==> src/rtl/alu_share_arbiter_if.sv <==
// alu_share_arbiter_if: request/response bundle between datapath clients and the shared ALU arbiter
interface alu_share_arbiter_if #(parameter int NREQ = 2, parameter int ID_W = 1);
    logic [NREQ-1:0]   req_valid;
    logic [NREQ-1:0]   req_ready;
    logic [NREQ*8-1:0] req_a;
    logic [NREQ*8-1:0] req_b;
    logic [NREQ*4-1:0] req_sel;
    logic              rsp_valid;
    logic              rsp_ready;
    logic [7:0]        rsp_answer;
    logic              rsp_carry;
    logic [ID_W-1:0]   rsp_id;
    logic              busy;
    modport slave (input req_valid, req_a, req_b, req_sel, rsp_ready,
                   output req_ready, rsp_valid, rsp_answer, rsp_carry, rsp_id, busy);
    modport master (output req_valid, req_a, req_b, req_sel, rsp_ready,
                    input req_ready, rsp_valid, rsp_answer, rsp_carry, rsp_id, busy);
endinterface

==> src/rtl/alu_share_arbiter.sv <==
// alu_share_arbiter: round-robin sharing of one alu_8bit between NREQ requesters,
// with registered operands, registered result and a single response channel.
module alu_8bit (
    input  logic [7:0] a,
    input  logic [7:0] b,
    input  logic [3:0] sel,
    output logic [7:0] answer,
    output logic       carryout
);
    logic [8:0] sum;
    assign sum = {1'b0, a} + {1'b0, b};
    // carryout always reflects a+b, independent of sel
    assign carryout = sum[8];
    always_comb begin
        case (sel)
            4'h0: answer = sum[7:0];
            4'h1: answer = a - b;
            4'h2: answer = a * b;
            4'h3: answer = b == 8'd0 ? 8'hff : a / b;
            4'h4: answer = a << 1;
            4'h5: answer = a >> 1;
            4'h6: answer = {a[6:0], a[7]};
            4'h7: answer = {a[0], a[7:1]};
            4'h8: answer = a & b;
            4'h9: answer = a | b;
            4'ha: answer = a ^ b;
            4'hb: answer = ~(a | b);
            4'hc: answer = ~(a & b);
            4'hd: answer = ~(a ^ b);
            4'he: answer = {7'd0, a > b};
            4'hf: answer = {7'd0, a == b};
        endcase
    end
endmodule

module alu_share_arbiter #(
    parameter int NREQ = 2,
    parameter int ID_W = 1
) (
    input logic clk,
    input logic rst,
    alu_share_arbiter_if.slave bus
);
    typedef enum logic [1:0] {IDLE, EXEC, RESP} state_t;
    state_t          state, state_n;
    logic [ID_W-1:0] rr_ptr, gnt, gk, gnt_id;
    logic [7:0]      op_a, op_b, answer;
    logic [3:0]      op_sel;
    logic            carry, any_req;
    assign any_req = |bus.req_valid;
    // scan downward so the candidate closest to rr_ptr is written last and wins
    always_comb begin
        gk = '0;
        gnt = '0;
        for (int j = NREQ - 1; j >= 0; j--) begin
            gk = ID_W'((int'(rr_ptr) + j) % NREQ);
            if (bus.req_valid[gk]) gnt = gk;
        end
    end
    always_comb begin
        state_n = state == IDLE ? (any_req ? EXEC : IDLE) :
                  state == EXEC ? RESP : (bus.rsp_ready ? IDLE : RESP);
        bus.req_ready = (state == IDLE && any_req && !rst) ? NREQ'(1) << gnt : '0;
    end
    assign bus.rsp_valid = state == RESP;
    assign bus.busy = state != IDLE;
    alu_8bit u_alu (.a(op_a), .b(op_b), .sel(op_sel), .answer(answer), .carryout(carry));
    always_ff @(posedge clk) begin
        if (rst) begin
            state <= IDLE;
            rr_ptr <= '0;
            gnt_id <= '0;
            op_a <= '0;
            op_b <= '0;
            op_sel <= '0;
            bus.rsp_answer <= '0;
            bus.rsp_carry <= 1'b0;
            bus.rsp_id <= '0;
        end else begin
            state <= state_n;
            if (state == IDLE && any_req) begin
                op_a <= bus.req_a[{gnt, 3'b000} +: 8];
                op_b <= bus.req_b[{gnt, 3'b000} +: 8];
                op_sel <= bus.req_sel[{gnt, 2'b00} +: 4];
                gnt_id <= gnt;
            end
            if (state == EXEC) begin
                bus.rsp_answer <= answer;
                bus.rsp_carry <= carry;
                bus.rsp_id <= gnt_id;
            end
            if (state == RESP && bus.rsp_ready)
                rr_ptr <= gnt_id == ID_W'(NREQ - 1) ? '0 : gnt_id + 1'b1;
        end
    end
endmodule
==> src/flat_wrapper.sv <==
// flat-port wrapper written by rule: the top's interface ports become plain ports
module alu_share_arbiter_flat 
#(
    parameter int NREQ = 2,
    parameter int ID_W = 1
)
  (clk, rst, bus_req_valid, bus_req_a, bus_req_b, bus_req_sel, bus_rsp_ready, bus_req_ready, bus_rsp_valid, bus_rsp_answer, bus_rsp_carry, bus_rsp_id, bus_busy);
  alu_share_arbiter_if #(.NREQ(NREQ), .ID_W(ID_W)) bus_i ();
  input logic clk;
  input logic rst;
  input wire logic [$bits(bus_i.req_valid)-1:0] bus_req_valid;
  input wire logic [$bits(bus_i.req_a)-1:0] bus_req_a;
  input wire logic [$bits(bus_i.req_b)-1:0] bus_req_b;
  input wire logic [$bits(bus_i.req_sel)-1:0] bus_req_sel;
  input wire logic [$bits(bus_i.rsp_ready)-1:0] bus_rsp_ready;
  output wire logic [$bits(bus_i.req_ready)-1:0] bus_req_ready;
  output wire logic [$bits(bus_i.rsp_valid)-1:0] bus_rsp_valid;
  output wire logic [$bits(bus_i.rsp_answer)-1:0] bus_rsp_answer;
  output wire logic [$bits(bus_i.rsp_carry)-1:0] bus_rsp_carry;
  output wire logic [$bits(bus_i.rsp_id)-1:0] bus_rsp_id;
  output wire logic [$bits(bus_i.busy)-1:0] bus_busy;
  assign bus_i.req_valid = bus_req_valid;
  assign bus_i.req_a = bus_req_a;
  assign bus_i.req_b = bus_req_b;
  assign bus_i.req_sel = bus_req_sel;
  assign bus_i.rsp_ready = bus_rsp_ready;
  assign bus_req_ready = bus_i.req_ready;
  assign bus_rsp_valid = bus_i.rsp_valid;
  assign bus_rsp_answer = bus_i.rsp_answer;
  assign bus_rsp_carry = bus_i.rsp_carry;
  assign bus_rsp_id = bus_i.rsp_id;
  assign bus_busy = bus_i.busy;
  alu_share_arbiter #(.NREQ(NREQ), .ID_W(ID_W)) u_core (.clk(clk), .rst(rst), .bus(bus_i));
endmodule
==> config.mk <==
export PLATFORM = ihp-sg13g2
export DESIGN_NAME = alu_share_arbiter_flat
export DESIGN_NICKNAME = d
export VERILOG_FILES = /design/src/rtl/alu_share_arbiter_if.sv /design/src/rtl/alu_share_arbiter.sv /design/src/flat_wrapper.sv
export SDC_FILE = /design/constraint.sdc
export NUM_CORES = 1
export LEC_CHECK = 0
export BUFFER_PORTS_ARGS = -buffer_cell sg13g2_buf_2
export CAP_MARGIN = 30
export CORE_ASPECT_RATIO = 1.5
export CORE_UTILIZATION = 65
export CTS_CLUSTER_DIAMETER = 200
export DETAILED_ROUTE_END_ITERATION = 8
export PLACE_DENSITY = 0.92
export SLEW_MARGIN = 20
export SYNTH_ARGS = -nofsm -noshare
export SYNTH_HDL_FRONTEND = slang
export SYNTH_HIERARCHICAL = 1
export SYNTH_SLANG_ARGS = --single-unit
==> constraint.sdc <==
create_clock -name clk -period 10.3 [get_ports clk]
set_clock_uncertainty 0.1 [all_clocks]
set_input_delay 0.515 -clock clk [delete_from_list [all_inputs] [get_ports clk]]
set_output_delay 0.515 -clock clk [all_outputs]
set_load 0.02 [all_outputs]
After elaboration in Yosys (flattened, before gate mapping)
Cells that the tools add are included.
{"block": "totals", "output_inout_bits": 14, "regBits": 34}
{"block": "classes", "reduce_logical": 9, "addsub": 4, "shift": 4, "n_lt_le_gt_ge": 3, "n_mux": 14, "div": 1, "n_bitwise": 6, "n_eq_ne": 18, "multipliers": 1}
{"cell": "one-hot mux 8 bit (16 select lines)", "n": 1}
{"cell": "equality test 4 bit (second input constant)", "n": 8}
{"cell": "indexed part select 16 x 5 -> 8 bit", "n": 2}
{"cell": "NOT 8 bit", "n": 3}
{"cell": "equality test 4 x 3 -> 1 bit (second input constant)", "n": 4}
{"cell": "adder 8 x 8 -> 9 bit", "n": 1}
{"cell": "AND 8 bit", "n": 1}
{"cell": "divider 8 x 8 -> 8 bit", "n": 1}
{"cell": "equality test 4 x 2 -> 1 bit (second input constant)", "n": 2}
{"cell": "equality test 8 bit", "n": 1}
{"cell": "greater-than comparator 8 bit", "n": 1}
{"cell": "zero test 8 bit", "n": 1}
{"cell": "multiplier 8 x 8 -> 8 bit", "n": 1}
{"cell": "two-way mux 1 bit", "n": 8}
{"cell": "two-way mux 2 bit", "n": 4}
{"cell": "two-way mux 8 bit", "n": 1}
{"cell": "bitwise OR 8 bit", "n": 1}
{"cell": "indexed part select 8 x 4 -> 4 bit", "n": 1}
{"cell": "subtractor 8 bit", "n": 1}
{"cell": "XOR 8 bit", "n": 1}
{"cell": "equality test 4 x 1 -> 1 bit (second input constant)", "n": 1}
{"cell": "zero test 4 bit", "n": 1}
{"cell": "less-than comparator 1 x 2 -> 1 bit (second input constant)", "n": 2}
{"cell": "logical AND 1 bit", "n": 3}
{"cell": "8 further kinds", "n": 9}

Depth between registers and ports, before layout
Gate-level depths: netlist (run 1).
{"block": "logic_depth", "depth_word": 7, "depth_mapped": 36, "ltp_nobuf": 28}

Cells and area by module
The synthesis (run 1) kept the hierarchy.
{"mod": "alu_8bit", "cells_each": 790, "n_inst": 1, "seq_area_each_um2": 0.0, "area_each_um2": 7659.6}
{"mod": "alu_share_arbiter", "cells_each": 162, "n_inst": 1, "seq_area_each_um2": 1665.6, "area_each_um2": 2895.2}

Least setup slack after synthesis (run 1)
No wires, ideal clock.
{"block": "synth_timing", "path_type": "reg2reg", "startpoint": "register u_core.op_b[7]", "endpoint": "register, netlist name u_core/bus.rsp_answer[0]", "setup_slack_ps": 5664, "required_time_ps": 10074, "setup_ps": 126, "stages_incl_launch_ff": 37, "arrival_ps": 4410, "cell_sequence": "dfrbpq_1 buf_8 nor4_2 nand4_1 o21ai_1 nand3b_1 buf_1 or3_1 a221oi_1 buf_4 mux2_1 a221oi_1 a22oi_1 buf_4 nand2b_2 a221oi_1 nor2_1 o21ai_1 buf_4 a21o_1 buf_1 a21oi_1 nor4_2 xnor2_1 a21o_1 a21o_1 a221oi_1 buf_4 buf_4 a21oi_1 nor2b_1 mux2_1 nor4_2 o21ai_1 o21ai_1 nand2_1 a21oi_1"}
{"block": "synth_via", "elab_chain_len": 3}
{"element": "start, declared", "line_no": "alu_share_arbiter.sv:47", "text": "logic [7:0] op_a, op_b, answer;"}
{"element": "start signal, assigned", "line_no": "alu_share_arbiter.sv:83", "text": "op_b <= bus.req_b[{gnt, 3'b000} +: 8];"}
{"element": "divider 8 x 8 -> 8 bit or zero test 8 bit (tied branches)", "line_no": "alu_share_arbiter.sv:19", "text": "4'h3: answer = b == 8'd0 ? 8'hff : a / b;"}
{"element": "two-way mux 8 bit", "line_no": "alu_share_arbiter.sv:19"}
{"element": "one-hot mux 8 bit (16 select lines) (*)", "line_no": "alu_share_arbiter.sv:15", "text": "case (sel)"}
{"element": "net u_core.answer[0]", "line_no": "alu_share_arbiter.sv:47"}
Mark *: on every way through the listed nets, which the timed path passes. The rest lies on a longest branch.
A chain may end at the register's enable or synchronous reset.

Worst setup path in the final report (run 1)
{"block": "layout_timing", "startpoint": "register u_core.op_b[7]", "endpoint": "register, netlist name u_core/bus.rsp_answer[0]"}
{"block": "layout_via", "elab_chain_len": 3}
{"element": "divider 8 x 8 -> 8 bit or zero test 8 bit (tied branches)", "line_no": "alu_share_arbiter.sv:19"}
{"element": "two-way mux 8 bit", "line_no": "alu_share_arbiter.sv:19"}
{"element": "one-hot mux 8 bit (16 select lines) (*)", "line_no": "alu_share_arbiter.sv:15"}
{"element": "net u_core.answer[0]", "line_no": "alu_share_arbiter.sv:47"}
Marked as above.

==> results of run 1 <==
[layout by cell type, fill, tap and decap left out, drive strengths merged, types with 20 or more instances in the layout]
master,Yosys,layout
nand3,31,31
nor3,23,23
dfrbpq,34,34
nor2,86,86
xor2,21,21
a21oi,96,96
buf,85,160
nand2,158,158
a21o,22,22
o21ai,91,91
a22oi,36,36
nand2b,24,24
inv,42,48
xnor2,58,58
a221oi,33,33
nor2b,20,20
tiehi,1,34
[critical path: cells and delay by family, from the launching register on]
| kind | cells | cell delay (ns) |
|---|---|---|
| DFF | 1 | 0.27 |
| buffers and inverters | 1 | 0.18 |
| xor gates and xnor gates | 1 | 0.28 |
| muxes | 1 | 0.26 |
| AOI/OAI and AO/OA | 15 | 2.98 |
| and+or+nand+nor | 11 | 1.93 |
[cell type report]
| cell class | count | area, um2 |
|---|---|---|
| clock inverter | 6 | 32.7 |
| clock buffer | 9 | 212 |
| tie | 34 | 247 |
| sequential | 34 | 1670 |
| timing repair buffer | 151 | 1200 |
| fill | 729 | 4270 |
| inverter | 42 | 234 |
| multi-input combinational | 790 | 7810 |
[logic make-up (layout without fill, tap and decap cells)]
| group | Yosys count | in the layout | share of synthesized area (%) |
|---|---|---|---|
| xor+xnor | 79 | 79 | 10.9 |
| buf+inv | 127 | 208 | 10.1 |
| simple gates | 418 | 418 | 33.5 |
| mux | 15 | 15 | 2.58 |
| flops | 34 | 34 | 15.8 |
| other cells | 1 | 34 | 0.0688 |
| compound gates | 278 | 278 | 27.1 |
[per-layer routing]
layer   vias to the layer above  part of all wire (%)  GRT usage (%)
Metal1                     3497                     -              -
Metal2                     3448                    43           42.0
Metal3                      831                    36           18.2
Metal4                       20                    21           4.84
Metal5                        -                  0.43              0
[worst max path at each step]
stage	slack (ns)	endpoint	from
3_3_place_gp	4.78	u_core/bus.rsp_answer[0]	u_core/op_b[2]
4_1_cts	4.37	u_core/bus.rsp_answer[0]	u_core/op_b[7]
6_report	4.17	u_core/bus.rsp_answer[0]	u_core/op_b[7]
3_5_place_dp	4.38	u_core/bus.rsp_answer[0]	u_core/op_b[7]
2_1_floorplan	5.66	u_core/bus.rsp_answer[0]	u_core/op_b[7]
5_1_grt	3.74	u_core/bus.rsp_answer[0]	u_core/op_b[7]
[power breakdown]
part           switching (uW)  internal [uW]  total [uW]
combinational             248            143         391
clock                    42.2           65.8         108
sequential               10.0            195         205
total                     300            405         705
[state kept, by name (all words and copies together) (netlist names)]
signal and cells:
u_core/bus.rsp_answer 8, u_core/op_a 8, u_core/op_b 8, u_core/op_sel 4, u_core/state 2, u_core/bus.rsp_carry 1
u_core/bus.rsp_id 1, u_core/gnt_id 1, u_core/rr_ptr 1
[stage by stage]
step / utilization (%) / worst slack [ns] / total power [uW] / cells / hold slack [ns]
floorplan: - / 5.66 / 504 / 985 / 0.158
global placement: 71.2 / 4.78 / 569 / 1051 / 0.188
detailed placement: 71.2 / 4.38 / 580 / 1051 / 0.192
CTS: 72.8 / 4.37 / 692 / 1066 / 0.202
global route: 72.8 / 3.74 / 743 / 1066 / 0.225
finish: 72.8 / 4.17 / 705 / 1066 / 0.197
==> metrics.md, run 1 <==
| Metric | Value |
|---|---|
| WL Metal3 | ~11000 um |
| Post-CTS Resized | 0 |
| Detailed Routing Iterations Pass 1 | 5 |
| Crit path largest cell delay | a little over 0.4 ns |
| Worst Hold Endpoint | u_core/bus.rsp_answer[1] |
| Diodes inserted | 0 |
| Max Slew Vio Count | 0 |
| Seq cells post-synth | 34 |
| CP arrival | just over 6 ns |
| Tmin final | 6.13 ns |
| Placed cell area | 11200 um2 |
| Syn avg cell area | 11.1 um2 |
| Row count | 40 |
| TNS Setup | 0 ns |
| Most used cell, CP | a221oi_1 |
| # Taps | 0 |
| Final period util | 59.5% |
| Remaining antenna violation count | 0 |
| DIE WIDTH | 139 um |
| Hold WC Path Type | register to register |
| I/O Pins | 59 |
| CTS buffer count | 9 |
| Hold_sp | u_core/bus.rsp_answer[1] |
| GPL Wtd Cong | 0.627 |
| CTS HTree Levels | 3 |
| Status | completed |
| IO Port Bufs | 58 |
| Final setup fails | 0 |
| Detail Placement HPWL | 23300 um |
| VDD IR max | 0.00119 V |
| Hold Vio Cnt, Final | 0 |
| Sequential fraction of the synthesis area | 15.8% |
| Synth Instances | 952 |
| Worst Setup Start Kind | register |
| Crit-path slowest cell | a221oi_1 |
| Die Area | 26600 um2 |
| Share of post-route cells with drive strength above 1 | approximately 7.3% |
| Slew at the pin with the worst max-slew slack | 0.496 ns |
| Starting Density | 67.3% |
| Reg2reg setup slack | 4.17 ns |
| Area leader, netlist | dfrbpq_1 |
| Clock transition at path regs | 0.03 ns |
| DR DRC count | 0 |
| Number of global-route vias before repair | just under 7k |
| Most common cell in the netlist | nand2_1 |
| Core area | 15700 um2 |
| Worst-Skew Late Latency | between 0.15 and 0.2 ns |
| Ranking of synthesized cells by area | dfrbpq_1 (16%), nand2_1 (11%), a21oi_1 (8.0%), xnor2_1 (8.0%), o21ai_1 (7.8%) |
| Library cells used by synthesis | 38 |
| Metal2 WL | 13000 um |
| Req. time, crit path | 10.25 ns |
| Iter 0 DRT Violations | 1201 |
| Leakage | 0.335 uW |
| Die H | between 150 and 200 um |
| Ys Warns | 5 |
| WL final | 30100 um |
| Worst R2R Start | u_core/op_b[7] |
| CTS tree | built |
| Commonest cells post-synth | nand2_1 (157), a21oi_1 (93), o21ai_1 (91) |
| Crit-path max FO | 8 |
| RSZ-0062 raised after global routing | no |
| Initial antenna violation count | 0 |
| Routed wire per std cell | approximately 28 um |
| Vias per inst | about 7.3 |
| Max Fclk | about 0.16 GHz |
| Metal4 wire length | around 6000 um |
| Critical Path End Type | register |
| Max-fanout violation count | 0 |
| Yosys top cell area share | between 10% and 20% |
| Total congestion overflow | 0 |
| Postcts setup bufs | 0 |
| Clk buf depth | 2 |
| Max cap viols | 0 |
| DR vias | 7796 |
| Worst r2r dst | u_core/bus.rsp_answer[0] |
| Rel. slew slack | between 80% and 90% |
| R2R depth | 29 |
| Power Dens Cells | 61.8 nW/um2 |
| GRT Total Usage | 15.3% |
| Top FF cell, synth | dfrbpq_1 |
| CTS Sinks | 34 |
| Largest net degree at the start of global routing | 9 |
| Final Net Count | 1107 |
| Design area | between 10000 and 15000 um2 |
| Hold-fix buffers at CTS | 0 |
| First-pass GRT wire length | 45900 um |
| Hold depth | 2 |
| Root Driver | buf_8 |
| Area of the mapped netlist | 10600 um2 |
| Synth-to-Final Area Change | 8.04% |
| Critical Setup Path Class | register to register |
(Power assumes the default switching activity.)
==> run 2, diff against run 1 <==
CORE_UTILIZATION = 64   (was 65)
PLACE_DENSITY = 0.91   (was 0.92)
clock period = 5.7 ns   (was 10.3 ns; I/O delays follow)
==> metrics.md, run 2 (synthesis gave the netlist of run 1 again) <==
| Metric | Value |
|---|---|
| Biggest regs | u_core/bus.rsp_answer x8, u_core/op_a x8, u_core/op_b x8 |
| Worst hold slack | 0.198 ns (+0.000977 ns) |
| VDD IR max | 0.00182 V (+53%) |
| Synth-to-Final Area Change | 8.47% |
| Final core area utilization | 70.9% (-1.8 points) |
| Routed wire per std cell | 25.3 um (-10%) |
| Reg area | 1670 um2 (unchanged) |
| Crit path largest cell delay | 0.26 ns (-0.15 ns) |
| Metal4 wire length | 4350 um (-30%) |
| Worst Setup Start Kind | register |
| Remaining antenna violation count | 0 (unchanged) |
| Row count | 41 (+2.5%) |
| Rel. slew slack | 85.2% (+5.0 points) |
| Final period util | 93.8% (+34 points) |
| Max-fanout violation count | 0 (unchanged) |
| Iter 0 DRT Violations | 884 (-26%) |
| Initial antenna violation count | 0 (unchanged) |
| TNS Setup | 0 ns (unchanged) |
| # Taps | 0 (unchanged) |
| Share of post-route cells with drive strength above 1 | 7.75% (+0.43 points) |
| Most used cell, CP | a221oi_1 |
| Switching Fraction | 41.6% (-0.97 points) |
| WL Metal3 | 10200 um (-5.7%) |
| Largest net degree at the start of global routing | 9 (unchanged) |
| Crit-path slowest cell | dfrbpq_1 |
| Worst-Skew Late Latency | 0.17 ns (about the same) |
| IO Port Bufs | 58 (unchanged) |
| Top Layer Used | Metal5 |
| Leakage | 0.346 uW (+3.4%) |
| WL final | 27100 um (-9.9%) |
| DR DRC count | 0 (unchanged) |
| Root Driver | buf_8 |
| Final Net Count | 1112 (+0.45%) |
| Pint | 739 uW (+83%) |
| CTS HTree Levels | 3 (unchanged) |
| Commonest non-fill, non-tap cell in the layout | nand2_1 |
| Clk buf depth | 2 (unchanged) |
| Critical Path End Type | register |
| Total congestion overflow | 0 (unchanged) |
| Req. time, crit path | 5.65 ns (-4.60 ns) |
| Diodes inserted | 0 (unchanged) |
| Worst Setup Slack, final | 0.355 ns (-3.82 ns) |
| Detailed Routing Iterations Pass 1 | 5 (unchanged) |
| Tmin final | 5.35 ns (-0.780 ns) |
| Status | completed |
| Area occupied by multi-input gates | 7810 um2 (unchanged) |
| Die Area | 26900 um2 (+1.2%) |
| CTS Sinks | 34 (unchanged) |
| CP arrival | 5.29 ns (-0.78 ns) |
| Sw power | 527 uW (+76%) |
| Die H | 192 um (+0.63%) |
| Critical Setup Path Class | register to register |
| Post-CTS Resized | 0 (unchanged) |
| Core area | 16100 um2 (+3.0%) |
| GRT Total Usage | 13.7% (-1.6 points) |
| Metal2 WL | 12500 um (-3.8%) |
| GPL Wtd Cong | 0.620 (-1.1%) |
| Hold Vio Cnt, Final | 0 (unchanged) |
| DR vias | 7463 (-4.3%) |
| Number of global-route vias before repair | 6663 (-2.5%) |
| Most frequent cells in the layout | nand2_1 (157), a21oi_1 (93), buf_1 (93), o21ai_1 (91), nor2_1 (85) |
| Pwr Total | 1270 uW (+80%) |
| Vias per inst | 6.97 (-4.7%) |
| First-pass GRT wire length | 42300 um (-7.9%) |
| Part of the power in registers | 29.3% (+0.2 points) |
| Max Fclk | 0.187 GHz (+15%) |
| Power Dens Cells | 111 nW/um2 (+79%) |
| Max cap viols | 0 (unchanged) |
| CTS buffer count | 9 (unchanged) |
| Detail Placement HPWL | 22200 um (-4.6%) |
| CTS tree | built |
| Worst slack at placement | 0.218 ns (-4.16 ns) |
| Fillers | 827 (+13%) |
| Final setup fails | 0 (unchanged) |
| Hold WC Path Type | input port to register |
| I/O Pins | 59 (unchanged) |
| Crit-path max FO | 8 (unchanged) |
| Max Slew Vio Count | 0 (unchanged) |
| Slew at the pin with the worst max-slew slack | 0.371 ns (-0.125 ns) |
| Clock transition at path regs | 0.03 ns (about the same) |
| Starting Density | 65.4% (-1.9 points) |
| Clock power frac | 14.9% (-0.5 points) |
| DIE WIDTH | 140 um (+0.58%) |
| Logic gate share of total power | 55.8% (+0.3 points) |
## run 2: cell count changes in the layout (fill, tap and decap cells not counted)
cell	before	now
buf_2	58	63
## run 2: path summary, 6_finish.rpt
path                            slack, ns                startpoint  cells after the start                  endpoint
worst min-delay path                 0.20              bus_req_a[6]                      3            u_core/op_a[6]
worst min register to register       0.20  u_core/bus.rsp_answer[1]                      2  u_core/bus.rsp_answer[1]
worst max-delay path                 0.35            u_core/op_b[0]                     32  u_core/bus.rsp_answer[0]
worst max register to register       0.35            u_core/op_b[0]                     32  u_core/bus.rsp_answer[0]
## run 2: timing repair
action / CTS / global route
setup buffers: 0 / 6
hold buffers: 0 / 0
setup endpoints to repair: 0 / 1
## run 2: power by group through the flow
stage	Combinational, uW	Sequential (uW)	Clock (uW)
after floorplan	545	365	0
after global placement	660	372	0
after detailed placement	674	373	0
after CTS	679	370	191
after global routing	772	373	200
final	707	371	189
## run 2: cell type report
cell class | count | area share [%]
flip-flops and latches | 34 | 14.5
clock inverters | 6 | 0.285
repair buffers | 156 | 10.9
inverters | 42 | 2.04
tie cells | 34 | 2.15
clock buffers | 9 | 1.85
multi-input cells | 790 | 68.2
## run 2: routing by layer
layer,vias to the layer above,GRT usage [%]
Metal3,595,17.4
Metal5,-,0
Metal2,3343,37.4
Metal1,3511,-
Metal4,14,3.06
## run 2: worst max-delay path: cells and delay by family, from the launching register on
| family | cells | cell delay, ns |
|---|---|---|
| buffers and inverters | 4 | 0.60 |
| muxes | 1 | 0.17 |
| xor gates and xnor gates | 1 | 0.22 |
| and+or+nand+nor | 11 | 1.47 |
| DFF | 1 | 0.26 |
| AOI/OAI and AO/OA | 15 | 2.39 |
## run 2: through the flow
| step | instance area (um2) | instances |
|---|---|---|
| 2_1_floorplan | 10800 | 985 |
| 3_3_place_gp | 11200 | 1050 |
| 3_5_place_dp | 11200 | 1050 |
| 4_1_cts | 11400 | 1065 |
| 5_1_grt | 11500 | 1071 |
| 6_report | 11500 | 1071 |
==> run 3, diff against run 2 <==
ABC_AREA = 1   (was default)
CORE_UTILIZATION = 62   (was 64)
PLACE_DENSITY = 0.9   (was 0.91)
clock period = 5.8 ns   (was 5.7 ns; I/O delays follow)
==> metrics.md, run 3 <==
| Metric | Value |
|---|---|
| Detailed Routing Iterations Pass 1 | 4 (-1) |
| Worst r2r dst | u_core/bus.rsp_answer[0] |
| R2R depth | 59 (+84%) |
| Clk buf depth | 2 (unchanged) |
| Leakage | 0.305 uW (-12%) |
| Hold Vio Cnt, Final | 0 (unchanged) |
| GPL Wtd Cong | 0.636 (+2.6%) |
| Final Net Count | 994 (-11%) |
| Sequential fraction of the synthesis area | 18.6% (+2.8 points) |
| Largest family of logic cells by synthesized area | simple AND/OR/NAND/NOR gates |
| Ys Warns | 5 (unchanged) |
| Synth Instances | 843 (-11%) |
| Library cells used by synthesis | 37 (-2.6%) |
| Commonest non-fill, non-tap cell in the layout | nand2_1 |
| Critical Setup Path Class | register to register |
| Clock transition at path regs | 0.03 ns (about the same) |
| Metal2 WL | 10000 um (-20%) |
| Synth-to-Final Area Change | 9.59% |
| Stages on worst setup path | 59 (+84%) |
| Most frequent cells in the layout | nand2_1 (163), inv_1 (112), nor2_1 (87), a21oi_1 (64), nand3_1 (63) |
| Power Dens Cells | 145 nW/um2 (+31%) |
| Worst Setup Slack, final | 0.448 ns (+0.0930 ns) |
| Worst slack at placement | 0.597 ns (+0.379 ns) |
| Total congestion overflow | 0 (unchanged) |
| Max Fclk | 0.187 GHz (-0.13%) |
| DIE WIDTH | 133 um (-4.9%) |
| Worst-Skew Late Latency | 0.17 ns (about the same) |
| Die Area | 24200 um2 (-9.9%) |
| CTS HTree Levels | 3 (unchanged) |
| Max Slew Vio Count | 0 (unchanged) |
| Crit-path slowest cell | nand3_1 |
| Share of post-route cells with drive strength above 1 | 13.3% (+5.6 points) |
| Max-fanout violation count | 0 (unchanged) |
| Top FF cell, synth | dfrbpq_1 |
| # Taps | 0 (unchanged) |
| Remaining antenna violation count | 0 (unchanged) |
| I/O Pins | 59 (unchanged) |
| Starting Density | 63.9% (-1.5 points) |
| Syn avg cell area | 10.6 um2 (-4.3%) |
| GRT Total Usage | 11.5% (-2.3 points) |
| CP arrival | 5.30 ns (about the same) |
| Routed wire per std cell | 21.1 um (-17%) |
| Core area | 14000 um2 (-13%) |
| Compound-Gate Fraction of Synth Area | 16.2% (-11 points) |
| CTS tree | built |
| Crit-path max FO | 8 (unchanged) |
| Critical Path End Type | register |
| Vias per inst | 6.07 (-13%) |
| Initial antenna violation count | 0 (unchanged) |
| Detail Placement HPWL | 16900 um (-24%) |
| Diodes inserted | 0 (unchanged) |
| Die H | 182 um (-5.3%) |
| Yosys top cell area share | 18.6% (+2.8 points) |
| IO Port Bufs | 58 (unchanged) |
| Final setup fails | 0 (unchanged) |
| Largest net degree at the start of global routing | 9 (unchanged) |
| Biggest regs | u_core/bus.rsp_answer x8, u_core/op_a x8, u_core/op_b x8 |
| Postcts setup bufs | 0 (unchanged) |
| Reg2reg setup slack | 0.45 ns (+0.09 ns) |
| Hold WC Path Type | input port to register |
| Tmin final | 5.35 ns (+0.00703 ns) |
| Root Driver | buf_8 |
| DR DRC count | 0 (unchanged) |
| Row count | 38 (-7.3%) |
| CTS buffer count | 9 (unchanged) |
| Multiplexer share of the synthesized area | 0% (-2.6 points) |
| RSZ-0062 raised after global routing | no |
| Worst R2R Start | u_core/op_b[5] |
| Seq cells post-synth | 34 (unchanged) |
| Ranking of synthesized cells by area | dfrbpq_1 (19%), nand2_1 (13%), xnor2_1 (7.5%), nor2_1 (7.1%), a21oi_1 (6.5%) |
| WL Metal3 | 7260 um (-29%) |
| Origin of the worst setup path | u_core/op_b[5] |
| Simple-gate share of the synthesized area | 41.7% (+8.3 points) |
| Slew at the pin with the worst max-slew slack | 0.520 ns (+0.150 ns) |
| Post-CTS Resized | 0 (unchanged) |
| Hold-fix buffers at CTS | 0 (unchanged) |
| Crit path to | u_core/bus.rsp_answer[0] |
| Status | completed |
| Xor/xnor share of the synthesized area | 11.4% (+0.50 points) |
| Pwr Total | 1420 uW (+12%) |
| Most used cell, CP | nand2_2 |
| Most common cell in the netlist | nand2_1 |
| Metal4 wire length | 2840 um (-35%) |
| TNS Setup | 0 ns (unchanged) |
| Req. time, crit path | 5.75 ns (+0.10 ns) |
| Area leader, netlist | dfrbpq_1 |
| Final period util | 92.3% (-1.5 points) |
| First-pass GRT wire length | 31900 um (-25%) |
| Number of global-route vias before repair | 5159 (-23%) |
| CTS Sinks | 34 (unchanged) |
| WL final | 20100 um (-26%) |
| Max cap viols | 0 (unchanged) |
| Crit path largest cell delay | 0.26 ns (about the same) |
| Iter 0 DRT Violations | 482 (-45%) |
| Rel. slew slack | 79.2% (-6.0 points) |
| Worst Path Buf+Inv | 5 (+1) |
| Commonest cells post-synth | nand2_1 (163), inv_1 (106), nor2_1 (87) |
| Worst Setup Start Kind | register |
| Gate family responsible for the most delay along the worst path | simple AND/OR/NAND/NOR gates |
| VDD IR max | 0.00305 V (+67%) |
| Area of the mapped netlist | 8940 um2 (-15%) |
| DR vias | 5780 (-23%) |
## run 3: kinds of logic (layout without fill, tap and decap cells)
| logic type | Yosys count | after routing |
|---|---|---|
| xor+xnor | 70 | 70 |
| other cells | 1 | 34 |
| buf+inv | 147 | 224 |
| compound gates | 149 | 149 |
| flops | 34 | 34 |
| simple gates | 442 | 442 |
## run 3: per-layer routing
metal | vias up | part of all wire [%] | global-route usage (%)
Metal1 | 2917 | - | -
Metal5 | - | 0.10 | 0
Metal3 | 371 | 36 | 14.0
Metal2 | 2486 | 50 | 31.5
Metal4 | 6 | 14 | 2.63
## run 3: stage by stage
stage | instance area, um2 | std cells | hold WS (ns) | util [%]
floorplan | 9180 | 876 | 0.164 | -
global placement | 9560 | 938 | 0.188 | 68.3
detailed placement | 9560 | 938 | 0.187 | 68.3
CTS | 9800 | 953 | 0.169 | 70.0
global route | 9800 | 953 | 0.169 | 70.0
finish | 9800 | 953 | 0.176 | 70.0
## run 3: worst register-to-register path: cells and delay by family, from the launching register on
family | cells | stage delay [ns]
and+or+nand+nor | 46 | 3.54
AOI/OAI and AO/OA | 8 | 0.87
buffers and inverters | 5 | 0.54
DFF | 1 | 0.20
## run 3: worst min-delay path by stage
stage	from	end	slack, ns	cells after the start
floorplan	u_core/op_a[0]	u_core/op_a[0]	0.16	2
global placement	u_core/rr_ptr	u_core/rr_ptr	0.19	2
detailed placement	u_core/rr_ptr	u_core/rr_ptr	0.19	2
CTS	bus_rsp_ready	u_core/state[1]	0.17	2
global route	bus_rsp_ready	u_core/state[1]	0.17	2
finish	bus_rsp_ready	u_core/state[1]	0.18	2
## run 3: where the power goes
| group | switching, uW | internal, uW |
|---|---|---|
| Combinational | 540 | 328 |
| Sequential | 18.3 | 349 |
| Clock | 67.0 | 117 |
| Total | 625 | 794 |
## run 3: layout make-up
class,count,area (um2)
multi-input cells,661,6200
fillers,758,4190
flip-flops and latches,34,1670
repair buffers,99,824
inverters,110,621
tie cells,34,247
clock buffers,9,212
clock inverters,6,32.7
